[src/rtl/hazard_unit_pkg.sv]
// Shared types for the pipeline hazard unit: forwarding selects, wait-FSM states
// and the default register-address width.
package hazard_unit_pkg;

  localparam int REG_AW_DEF = 5;

  typedef enum logic [1:0] {
    FWD_RF = 2'b00,
    FWD_W  = 2'b01,
    FWD_M  = 2'b10
  } fwd_sel_e;

  typedef enum logic {
    RUN      = 1'b0,
    MEM_WAIT = 1'b1
  } hz_state_e;

endpackage

[src/rtl/hazard_unit_if.sv]
// Status/control bundle between the pipeline stages (master) and the hazard unit (slave).
interface hazard_unit_if #(
  parameter int DATA_WIDTH = 32,
  parameter int REG_AW     = 5
);

  logic [REG_AW-1:0]     Rs1D;
  logic [REG_AW-1:0]     Rs2D;
  logic [REG_AW-1:0]     Rs1E;
  logic [REG_AW-1:0]     Rs2E;
  logic [REG_AW-1:0]     RdE;
  logic [REG_AW-1:0]     RdM;
  logic [REG_AW-1:0]     RdW;
  logic                  ResultSrcE0;
  logic                  RegWriteM;
  logic                  RegWriteW;
  logic                  PCSrcE;
  logic                  MemBusyM;

  logic                  StallF;
  logic                  StallD;
  logic                  StallE;
  logic                  StallM;
  logic                  StallW;
  logic                  FlushD;
  logic                  FlushE;
  logic [1:0]            ForwardAE;
  logic [1:0]            ForwardBE;
  logic                  MemTimeout;
  logic [DATA_WIDTH-1:0] StallCycles;
  logic [DATA_WIDTH-1:0] RedirectCnt;

  modport master (
    output Rs1D, Rs2D, Rs1E, Rs2E, RdE, RdM, RdW,
    output ResultSrcE0, RegWriteM, RegWriteW, PCSrcE, MemBusyM,
    input  StallF, StallD, StallE, StallM, StallW, FlushD, FlushE,
    input  ForwardAE, ForwardBE, MemTimeout, StallCycles, RedirectCnt
  );

  modport slave (
    input  Rs1D, Rs2D, Rs1E, Rs2E, RdE, RdM, RdW,
    input  ResultSrcE0, RegWriteM, RegWriteW, PCSrcE, MemBusyM,
    output StallF, StallD, StallE, StallM, StallW, FlushD, FlushE,
    output ForwardAE, ForwardBE, MemTimeout, StallCycles, RedirectCnt
  );

endinterface

[src/rtl/hz_sat_counter.sv]
// Saturating up-counter with synchronous clear; holds at all-ones instead of wrapping.
module hz_sat_counter #(
  parameter int WIDTH = 32
) (
  input  logic             clk,
  input  logic             clear,
  input  logic             inc,
  output logic [WIDTH-1:0] count
);

  localparam logic [WIDTH-1:0] ALL_ONES = {WIDTH{1'b1}};
  localparam logic [WIDTH-1:0] ONE      = WIDTH'(1'b1);

  logic [WIDTH-1:0] count_r;

  // Count register: clear wins, then increment unless already saturated
  always_ff @(posedge clk) begin
    if (clear) begin
      count_r <= {WIDTH{1'b0}};
    end else if (inc && (count_r != ALL_ONES)) begin
      count_r <= count_r + ONE;
    end else begin
      count_r <= count_r;
    end
  end

  assign count = count_r;

endmodule

[src/rtl/hazard_unit.sv]
// Pipeline hazard unit: load-use stalls, redirect flushes, E-stage forwarding,
// data-memory freeze with wait-timeout FSM, and stall/redirect perf counters.
module hazard_unit
  import hazard_unit_pkg::*;
#(
  parameter int DATA_WIDTH = 32,
  parameter int REG_AW     = REG_AW_DEF,
  parameter int MAX_WAIT   = 16
) (
  input  logic         clk,
  input  logic         rst,
  hazard_unit_if.slave hz
);

  localparam int                WAIT_W   = $clog2(MAX_WAIT + 1);
  localparam logic [WAIT_W-1:0] WAIT_MAX = WAIT_W'(MAX_WAIT);
  localparam logic [WAIT_W-1:0] WAIT_ONE = WAIT_W'(1'b1);
  localparam logic [WAIT_W-1:0] WAIT_0   = {WAIT_W{1'b0}};
  localparam logic [REG_AW-1:0] X0       = {REG_AW{1'b0}};

  hz_state_e             state_r;
  hz_state_e             state_nxt_s;
  logic [WAIT_W-1:0]     wait_cnt_r;
  logic [WAIT_W-1:0]     wait_cnt_nxt_s;
  logic                  timeout_r;
  logic                  timeout_nxt_s;

  logic                  lw_stall_s;
  logic                  stall_fd_s;
  logic                  freeze_s;
  logic                  flush_d_s;
  logic                  flush_e_s;
  fwd_sel_e              fwd_a_s;
  fwd_sel_e              fwd_b_s;
  logic                  redirect_commit_s;
  logic [DATA_WIDTH-1:0] stall_cycles_s;
  logic [DATA_WIDTH-1:0] redirect_cnt_s;

  // M-stage result is newer than W-stage, so it wins; x0 is hardwired and never forwarded
  function automatic fwd_sel_e fwd_pick(
    input logic [REG_AW-1:0] rs,
    input logic [REG_AW-1:0] rd_m,
    input logic [REG_AW-1:0] rd_w,
    input logic              wr_m,
    input logic              wr_w
  );
    fwd_sel_e sel;
    sel = FWD_RF;
    if (wr_m && (rd_m != X0) && (rd_m == rs)) begin
      sel = FWD_M;
    end else if (wr_w && (rd_w != X0) && (rd_w == rs)) begin
      sel = FWD_W;
    end else begin
      sel = FWD_RF;
    end
    return sel;
  endfunction

  // Load in E whose destination feeds the instruction in D
  always_comb begin
    lw_stall_s = 1'b0;
    if (hz.ResultSrcE0 && (hz.RdE != X0) &&
        ((hz.RdE == hz.Rs1D) || (hz.RdE == hz.Rs2D))) begin
      lw_stall_s = 1'b1;
    end else begin
      lw_stall_s = 1'b0;
    end
  end

  // Stall/flush decode; a memory freeze holds every stage and masks the load-use bubble
  always_comb begin
    stall_fd_s = 1'b0;
    flush_e_s  = 1'b0;
    freeze_s   = hz.MemBusyM;
    flush_d_s  = hz.PCSrcE;
    if (hz.MemBusyM) begin
      stall_fd_s = 1'b1;
      flush_e_s  = 1'b0;
    end else begin
      stall_fd_s = lw_stall_s;
      flush_e_s  = hz.PCSrcE | lw_stall_s;
    end
  end

  // Operand forwarding selects for both E-stage sources
  always_comb begin
    fwd_a_s = fwd_pick(hz.Rs1E, hz.RdM, hz.RdW, hz.RegWriteM, hz.RegWriteW);
    fwd_b_s = fwd_pick(hz.Rs2E, hz.RdM, hz.RdW, hz.RegWriteM, hz.RegWriteW);
  end

  // Wait FSM next state; the entry cycle is the first counted busy cycle
  always_comb begin
    state_nxt_s    = state_r;
    wait_cnt_nxt_s = wait_cnt_r;
    timeout_nxt_s  = timeout_r;
    case (state_r)
      RUN: begin
        if (hz.MemBusyM) begin
          state_nxt_s    = MEM_WAIT;
          wait_cnt_nxt_s = WAIT_ONE;
        end else begin
          state_nxt_s    = RUN;
          wait_cnt_nxt_s = WAIT_0;
        end
      end
      MEM_WAIT: begin
        if (!hz.MemBusyM) begin
          state_nxt_s    = RUN;
          wait_cnt_nxt_s = WAIT_0;
        end else if (wait_cnt_r != WAIT_MAX) begin
          state_nxt_s    = MEM_WAIT;
          wait_cnt_nxt_s = wait_cnt_r + WAIT_ONE;
        end else begin
          state_nxt_s    = MEM_WAIT;
          wait_cnt_nxt_s = wait_cnt_r;
        end
      end
      default: begin
        state_nxt_s    = RUN;
        wait_cnt_nxt_s = WAIT_0;
      end
    endcase
    if (hz.MemBusyM && (wait_cnt_nxt_s == WAIT_MAX)) begin
      timeout_nxt_s = 1'b1;
    end else begin
      timeout_nxt_s = timeout_r;
    end
  end

  // FSM, wait counter and sticky timeout registers
  always_ff @(posedge clk) begin
    if (rst) begin
      state_r    <= RUN;
      wait_cnt_r <= WAIT_0;
      timeout_r  <= 1'b0;
    end else begin
      state_r    <= state_nxt_s;
      wait_cnt_r <= wait_cnt_nxt_s;
      timeout_r  <= timeout_nxt_s;
    end
  end

  // A redirect held through a freeze commits only on the release cycle
  assign redirect_commit_s = hz.PCSrcE & ~hz.MemBusyM;

  hz_sat_counter #(.WIDTH(DATA_WIDTH)) u_stall_cnt (
    .clk   (clk),
    .clear (rst),
    .inc   (stall_fd_s),
    .count (stall_cycles_s)
  );

  hz_sat_counter #(.WIDTH(DATA_WIDTH)) u_redirect_cnt (
    .clk   (clk),
    .clear (rst),
    .inc   (redirect_commit_s),
    .count (redirect_cnt_s)
  );

  assign hz.StallF      = stall_fd_s;
  assign hz.StallD      = stall_fd_s;
  assign hz.StallE      = freeze_s;
  assign hz.StallM      = freeze_s;
  assign hz.StallW      = freeze_s;
  assign hz.FlushD      = flush_d_s;
  assign hz.FlushE      = flush_e_s;
  assign hz.ForwardAE   = fwd_a_s;
  assign hz.ForwardBE   = fwd_b_s;
  assign hz.MemTimeout  = timeout_r;
  assign hz.StallCycles = stall_cycles_s;
  assign hz.RedirectCnt = redirect_cnt_s;

endmodule

[src/flat_wrapper.sv]
// flat-port wrapper written by rule: the top's interface ports become plain ports
module hazard_unit_flat import hazard_unit_pkg::*;
#(
  parameter int DATA_WIDTH = 32,
  parameter int REG_AW     = REG_AW_DEF,
  parameter int MAX_WAIT   = 16
)
  (clk, rst, hz_Rs1D, hz_Rs2D, hz_Rs1E, hz_Rs2E, hz_RdE, hz_RdM, hz_RdW, hz_ResultSrcE0, hz_RegWriteM, hz_RegWriteW, hz_PCSrcE, hz_MemBusyM, hz_StallF, hz_StallD, hz_StallE, hz_StallM, hz_StallW, hz_FlushD, hz_FlushE, hz_ForwardAE, hz_ForwardBE, hz_MemTimeout, hz_StallCycles, hz_RedirectCnt);
  hazard_unit_if #(.DATA_WIDTH(DATA_WIDTH), .REG_AW(REG_AW)) hz_i ();
  input  logic clk;
  input  logic rst;
  input wire logic [$bits(hz_i.Rs1D)-1:0] hz_Rs1D;
  input wire logic [$bits(hz_i.Rs2D)-1:0] hz_Rs2D;
  input wire logic [$bits(hz_i.Rs1E)-1:0] hz_Rs1E;
  input wire logic [$bits(hz_i.Rs2E)-1:0] hz_Rs2E;
  input wire logic [$bits(hz_i.RdE)-1:0] hz_RdE;
  input wire logic [$bits(hz_i.RdM)-1:0] hz_RdM;
  input wire logic [$bits(hz_i.RdW)-1:0] hz_RdW;
  input wire logic [$bits(hz_i.ResultSrcE0)-1:0] hz_ResultSrcE0;
  input wire logic [$bits(hz_i.RegWriteM)-1:0] hz_RegWriteM;
  input wire logic [$bits(hz_i.RegWriteW)-1:0] hz_RegWriteW;
  input wire logic [$bits(hz_i.PCSrcE)-1:0] hz_PCSrcE;
  input wire logic [$bits(hz_i.MemBusyM)-1:0] hz_MemBusyM;
  output wire logic [$bits(hz_i.StallF)-1:0] hz_StallF;
  output wire logic [$bits(hz_i.StallD)-1:0] hz_StallD;
  output wire logic [$bits(hz_i.StallE)-1:0] hz_StallE;
  output wire logic [$bits(hz_i.StallM)-1:0] hz_StallM;
  output wire logic [$bits(hz_i.StallW)-1:0] hz_StallW;
  output wire logic [$bits(hz_i.FlushD)-1:0] hz_FlushD;
  output wire logic [$bits(hz_i.FlushE)-1:0] hz_FlushE;
  output wire logic [$bits(hz_i.ForwardAE)-1:0] hz_ForwardAE;
  output wire logic [$bits(hz_i.ForwardBE)-1:0] hz_ForwardBE;
  output wire logic [$bits(hz_i.MemTimeout)-1:0] hz_MemTimeout;
  output wire logic [$bits(hz_i.StallCycles)-1:0] hz_StallCycles;
  output wire logic [$bits(hz_i.RedirectCnt)-1:0] hz_RedirectCnt;
  assign hz_i.Rs1D = hz_Rs1D;
  assign hz_i.Rs2D = hz_Rs2D;
  assign hz_i.Rs1E = hz_Rs1E;
  assign hz_i.Rs2E = hz_Rs2E;
  assign hz_i.RdE = hz_RdE;
  assign hz_i.RdM = hz_RdM;
  assign hz_i.RdW = hz_RdW;
  assign hz_i.ResultSrcE0 = hz_ResultSrcE0;
  assign hz_i.RegWriteM = hz_RegWriteM;
  assign hz_i.RegWriteW = hz_RegWriteW;
  assign hz_i.PCSrcE = hz_PCSrcE;
  assign hz_i.MemBusyM = hz_MemBusyM;
  assign hz_StallF = hz_i.StallF;
  assign hz_StallD = hz_i.StallD;
  assign hz_StallE = hz_i.StallE;
  assign hz_StallM = hz_i.StallM;
  assign hz_StallW = hz_i.StallW;
  assign hz_FlushD = hz_i.FlushD;
  assign hz_FlushE = hz_i.FlushE;
  assign hz_ForwardAE = hz_i.ForwardAE;
  assign hz_ForwardBE = hz_i.ForwardBE;
  assign hz_MemTimeout = hz_i.MemTimeout;
  assign hz_StallCycles = hz_i.StallCycles;
  assign hz_RedirectCnt = hz_i.RedirectCnt;
  hazard_unit #(.DATA_WIDTH(DATA_WIDTH), .REG_AW(REG_AW), .MAX_WAIT(MAX_WAIT)) u_core (.clk(clk), .rst(rst), .hz(hz_i));
endmodule
[config.mk]
export PLATFORM = asap7
export DESIGN_NAME = hazard_unit_flat
export DESIGN_NICKNAME = d
export VERILOG_FILES = /design/src/rtl/hazard_unit_pkg.sv /design/src/rtl/hazard_unit_if.sv /design/src/rtl/hz_sat_counter.sv /design/src/rtl/hazard_unit.sv /design/src/flat_wrapper.sv
export SDC_FILE = /design/constraint.sdc
export NUM_CORES = 1
export LEC_CHECK = 0
export BUFFER_PORTS_ARGS = -buffer_cell BUFx2_ASAP7_75t_R
export CORE_ASPECT_RATIO = 0.7
export CORE_MARGIN = 1.5
export CORE_UTILIZATION = 59
export CORNER = BC
export CTS_CLUSTER_DIAMETER = 15
export DETAILED_ROUTE_END_ITERATION = 8
export GPL_ROUTABILITY_DRIVEN = 0
export PLACE_DENSITY = 0.95
export SYNTH_ARGS = -nofsm -noshare
export SYNTH_HDL_FRONTEND = slang
export SYNTH_SLANG_ARGS = --single-unit
[constraint.sdc]
# times in ps, capacitances in fF
create_clock -name clk -period 580 [get_ports clk]
set_clock_uncertainty 20 [all_clocks]
set_input_delay 116 -clock clk [delete_from_list [all_inputs] [get_ports clk]]
set_output_delay 116 -clock clk [all_outputs]
set_load 10 [all_outputs]
==> results of run 1 <==
-- where the power goes --
group / switching, mW / internal, mW
Clock: 0.0698 / 0.0809
Combinational: 0.0274 / 0.0234
Sequential: 0.00206 / 0.185
-- layer usage --
| metal | global-route usage [%] | vias up |
|---|---|---|
| M2 | 20.7 | 2447 |
| M7 | 0 | - |
| M5 | 3.20 | 0 |
| M6 | 0 | 0 |
| M3 | 17.2 | 340 |
| M4 | 4.16 | 82 |
| M1 | - | 1843 |
-- how the worst max path moves through the flow --
| stage | to | slack, ps | depth (start not counted) |
|---|---|---|---|
| CTS | hz_StallF | 162 | 7 |
| floorplan | hz_StallF | 154 | 6 |
| global route | hz_StallF | 157 | 7 |
| detailed placement | hz_StallF | 162 | 7 |
| finish | hz_StallF | 161 | 7 |
| global placement | hz_StallD | 165 | 7 |
-- synth_stat cells, drive strengths merged --
master   n
OA31     2
OA21    14
OR3     22
AOI21    7
AO32     1
AND2    17
XNOR2   33
BUF     20
AND3    28
AO31     2
DFFHQN  71
NAND3    1
AOI211   8
AND4     5
OA211   16
XOR2    10
INV     81
OR5     15
OAI21   21
AOI22    1
AO21     8
OR4     33
AOI221   1
AND5     2
OR2     17
NOR2    14
NOR3     7
NAND2   18
-- state kept, by name, summed over array words and instances, names as in the netlist --
name                         cells
u_core.u_stall_cnt.count        32
u_core.state_r                   1
u_core.u_redirect_cnt.count     32
u_core.wait_cnt_r                5
u_core.hz.MemTimeout             1
-- cell type report --
cell class / count / area share (%)
clock buffer: 13 / 2.50
clock inverter: 3 / 0.349
inverter: 81 / 4.99
multi-input combinational: 303 / 48.4
sequential: 71 / 29.1
tap: 60 / 2.46
timing repair buffer: 118 / 12.1
-- cells by family (layout without fill, tap and decap cells) --
kind of cell / after synthesis / in the layout / synth area share (%)
buffers and inverters: 101 / 215 / 8.43
AND/OR/NAND/NOR: 179 / 179 / 29.0
AO/OA/AOI/OAI: 81 / 81 / 16.7
flip-flops: 71 / 71 / 34.4
XOR/XNOR: 43 / 43 / 11.5
-- worst max-delay path: stages --
cell	delay [ps]
BUFx2_ASAP7_75t_R	14
XOR2x2_ASAP7_75t_R	19
OR5x1_ASAP7_75t_R	32
AO21x1_ASAP7_75t_R	25
AND2x2_ASAP7_75t_R	24
INVx1_ASAP7_75t_R	20
BUFx2_ASAP7_75t_R	31
==> flow_summary.yaml, run 1 <==
floorplanning:
  floorplan.initialDensity_pct: 61.7
  die_width_um: 15.1
  core.rowCount: 30
  die-height_um: 11.4
  floorplan.core_area_um2: 97.5
  design.die.area_um2: 173
  num_io_pins: 118
worst_setup_path:
  critPathMaxFanout: 6
  critical_path.startpoint_type: "input port"
  reg2regPathDepth: 6
  setup.reg_to_reg.worst_slack_ps: 261
  timing.rr.start: "u_core.u_stall_cnt.count[23]"
  crit_path_start: "hz_RdE[1]"
  critical_path_required_ps: 444
  worst_setup_path_end_kind: "output port"
  cp_data_arrival_time_ps: 283
  r2r-end: "u_core.u_stall_cnt.count[18]"
  worstSetupPathType: "in -> out"
timing:
  part_of_the_cycle_the_worst_path_needs_pct: 72.3
  relSlewSlack_pct: 43.7
  rsz0062_at_grt: "false"
  final.hold.worst_slack_ps: 19.0
  setup_violations: 0
  timing.final.crit_period_ps: 419
  timing_worst_slew_pin_value_ps: 180
  final_tns_setup_ps: 0
  final_max_slew_viol_count: 0
  final_critical_path_setup_slack_ps: 161
  fmaxAchievable_mhz: 2390
  timing_hold_violations_final: 0
min_path:
  timing.hold.worst.class: "reg -> reg"
  hold_path_end: "u_core.wait_cnt_r[0]"
  worstHoldPathCells: 1
  min-delay-start: "u_core.state_r"
yosys:
  yosysSeqAreaShare_pct: 34.4
  synthesis.area_per_instance_um2: 0.127
  postSynthRegisterBits: 71
  synth.area.top_cells: "DFFHQNx1_ASAP7_75t_R 34%, XNOR2x2_ASAP7_75t_R 8.8%, INVx1_ASAP7_75t_R 5.9%"
  mappedNetlistArea_um2: 60.2
  synthDominantAreaCellType: "DFFHQNx1_ASAP7_75t_R"
  synth.yosys.warnings: 1
  synth_top_cell_area_share_pct: 34.4
  synthesis.instances: 475
  post_synth_num_cell_types: 33
  postSynthNetCount: 517
clock_tree:
  cts_root_buf: "BUFx4_ASAP7_75t_R"
  clock_tree.buffer_depth: 2
  cts_tree: "done"
  clock_pin_slew_on_the_worst_setup_and_hold_paths_ps: 17
  h-tree-depth: 3
  postCtsResizedCells: 0
  post_cts_hold_buffer_count: 0
  clkSinkCount: 71
  post_cts.repair.setup_buffers: 0
  tritoncts.num_buffers: 9
  clock_latency_ps: 47
pwr:
  p_total_mw: 0.389
  power_density_nw_per_um2: 5480
  vdd_drop_max_mv: 1.49
  cellLeakagePower_nw: 45.3
placed_design:
  place.port_buffers: 117
  numPlacedInstances: 633
  hpwl_mm: 1.06
  post_dp_cell_area_um2: 69.0
  placement.setup.worst_slack_ps: 162
finish:
  multi_input_comb_area_um2: 34.4
  insertedDiodeCount: 0
  layoutNonFillerInstCount: 649
  post-route-cell-area_um2: 71.0
  layout.area.seq_um2: 20.7
  finish.net_count: 626
  filler_cell_count: 483
  drive_above_1_share_pct: 42.3
  finish.utilization_pct: 72.8
  most-common-layout-cells: "118 x BUFx2_ASAP7_75t_R, 81 x INVx1_ASAP7_75t_R, 71 x DFFHQNx1_ASAP7_75t_R"
  flow.area_growth_from_synthesis_pct: 18.1
  mostFrequentLayoutCell: "BUFx2_ASAP7_75t_R"
drt:
  m3_wirelength_um: 606
  drt_wl_total_mm: 1.32
  length_of_routed_m4_wiring_um: 154
  routed-via-count: 4712
  highest_layer: "M5"
  drt.antenna.violating_nets: 0
  detailedRoute.firstIterationViolations: 119
  detail_route.vias_per_cell: 7.26
  first_pass_detailed_route_iteration_total: 3
  detail_route.wl_per_cell_um: 2.04
  m2Wirelength_um: 496
  route.detailed.drc: 0
status:
  status: "finished clean"
run:
  max_cap_viols: 0
global_route:
  grt_use_total_pct: 9.24
  first_global_vias: 4445
  maximum_number_of_pins_on_one_net_before_global_route_repair: 33
  grt_pass1_wl_mm: 2.12
  overflow: 0
Power figures use the tool's default switching activity.
==> run 2, diff against run 1 <==
- CORE_UTILIZATION: 59 -> 49
- PLACE_DENSITY: 0.95 -> 0.89
- clock period: 580 -> 350 ps (I/O delays scaled with it)
==> run 2 against run 1 <==
- setup slack lost 140 ps
- global-route usage shrank 1.4 points
- critical path depth is the same
- critical path type unchanged
- clock-buffer cell count shrank 1
- sequential cell count is the same
==> flow_summary.yaml, run 2 (synthesis gave the netlist of run 1 again) <==
floorplanning:
  die_width_um: 16.2
  floorplan.core_area_um2: 118
  num_io_pins: 118
  floorplan.initialDensity_pct: 51.0
  die-height_um: 12.3
  design.die.area_um2: 199
  core.rowCount: 33
worst_setup_path:
  reg2regPathDepth: 7
  r2r-end: "u_core.u_stall_cnt.count[13]"
  critical_path_required_ps: 260
  setup.reg_to_reg.worst_slack_ps: 58
  path_cells: "BUFx2 -> XOR2x2 -> OR5x1 -> AO21x1 -> AND2x2 -> INVx1 -> BUFx2"
  critPathMaxFanout: 6
  worstSetupPathType: "in -> out"
  critical_path.most_common_cell: "BUFx2_ASAP7_75t_R"
  worst_setup_path_end_kind: "output port"
  cp_slowest_stage_delay_ps: 32
  critical_path.startpoint_type: "input port"
  crit_path_top_delay_cell: "OR5x1_ASAP7_75t_R"
  timing.rr.start: "u_core.u_stall_cnt.count[23]"
  cp_data_arrival_time_ps: 241
drt:
  m2Wirelength_um: 507
  detailedRoute.firstIterationViolations: 79
  drt.antenna.violating_nets: 0
  drt_wl_total_mm: 1.29
  length_of_routed_m4_wiring_um: 141
  first_pass_detailed_route_iteration_total: 4
  route.detailed.drc: 0
  detail_route.wl_per_cell_um: 1.97
  routed-via-count: 4679
  detail_route.vias_per_cell: 7.12
  m3_wirelength_um: 590
clock_tree:
  cts_root_buf: "BUFx4_ASAP7_75t_R"
  post_cts_hold_buffer_count: 0
  post_cts.repair.setup_buffers: 0
  clock_tree.buffer_depth: 2
  h-tree-depth: 3
  tritoncts.num_buffers: 9
  clkSinkCount: 71
  postCtsResizedCells: 0
  clock_pin_slew_on_the_worst_setup_and_hold_paths_ps: 18
  clock_latency_ps: 48
  cts_tree: "done"
finish:
  post-route-cell-area_um2: 71.6
  drive_above_1_share_pct: 42.5
  mostFrequentLayoutCell: "BUFx2_ASAP7_75t_R"
  insertedDiodeCount: 0
  most-common-layout-cells: "117 x BUFx2_ASAP7_75t_R, 81 x INVx1_ASAP7_75t_R, 71 x DFFHQNx1_ASAP7_75t_R"
  finish.net_count: 628
  finish.utilization_pct: 60.8
  flow.area_growth_from_synthesis_pct: 19.0
min_path:
  worstHoldPathCells: 1
  min-delay-start: "u_core.u_redirect_cnt.count[31]"
  timing.hold.worst.class: "reg -> reg"
  hold_path_end: "u_core.u_redirect_cnt.count[31]"
run:
  max_cap_viols: 0
global_route:
  grt_use_total_pct: 7.89
  grt_pass1_wl_mm: 2.09
  first_global_vias: 4411
  maximum_number_of_pins_on_one_net_before_global_route_repair: 50
  overflow: 0
placed_design:
  place.port_buffers: 117
  post_dp_cell_area_um2: 69.4
  hpwl_mm: 1.02
timing:
  final_max_slew_viol_count: 0
  timing.final.crit_period_ps: 331
  timing_worst_slew_pin_value_ps: 96.8
  setup_violations: 0
  rsz0062_at_grt: "false"
  fmaxAchievable_mhz: 3020
  relSlewSlack_pct: 69.8
  final_tns_setup_ps: 0
  part_of_the_cycle_the_worst_path_needs_pct: 94.6
  timing_hold_violations_final: 0
pwr:
  p_total_mw: 0.663
  cellLeakagePower_nw: 45.7
  power_density_nw_per_um2: 9260
  vdd_drop_max_mv: 2.47
status:
  status: "finished clean"
run 2: layout make-up:
cell class	instances	area, um^2
Tap cell	66	1.92
Multi-Input combinational cell	303	34.4
Sequential cell	71	20.7
Timing Repair Buffer	120	8.85
Fill cell	615	46.3
Inverter	81	3.54
Clock inverter	4	0.379
Clock buffer	12	1.82
run 2: routing by layer:
| metal | share of wire (%) | global-route usage [%] |
|---|---|---|
| M2 | 39 | 17.6 |
| M3 | 46 | 14.9 |
| M4 | 11 | 3.87 |
| M5 | 4.1 | 2.18 |
| M6 | 0 | 0 |
| M7 | 0 | 0 |
run 2: power breakdown:
part / switching [mW] / total (mW) / leakage [nW] / internal, mW
Sequential: 0.00343 / 0.310 / 11.7 / 0.307
Combinational: 0.0450 / 0.0847 / 32.1 / 0.0397
Clock: 0.122 / 0.268 / 1.89 / 0.146
Total: 0.170 / 0.663 / 45.7 / 0.492
run 2: critical path, delay by kind of cell:
kind,cells,cell delay [ps]
AOI/OAI and AO/OA,1,26
xor gates and xnor gates,1,19
buffers and inverters,3,65
and+or+nand+nor,2,57
run 2: worst max path at each step:
stage | from | to | slack, ps | depth (start not counted)
2_1_floorplan | hz_Rs1D[1] | hz_StallF | 16 | 6
3_3_place_gp | hz_RdE[1] | hz_StallD | 22 | 7
3_5_place_dp | hz_RdE[0] | hz_StallF | 20 | 7
4_1_cts | hz_RdE[0] | hz_StallF | 19 | 7
5_1_grt | hz_RdE[0] | hz_StallF | 15 | 7
6_report | hz_RdE[1] | hz_StallF | 19 | 7
run 2: metrics by stage:
stage	hold slack, ps	cells	setup WS, ps
finish	19.1	657	19.0
global route	20.2	657	14.6
CTS	19.1	657	19.4
detailed placement	19.2	641	19.6
global placement	18.9	641	21.8
floorplan	17.3	475	15.7
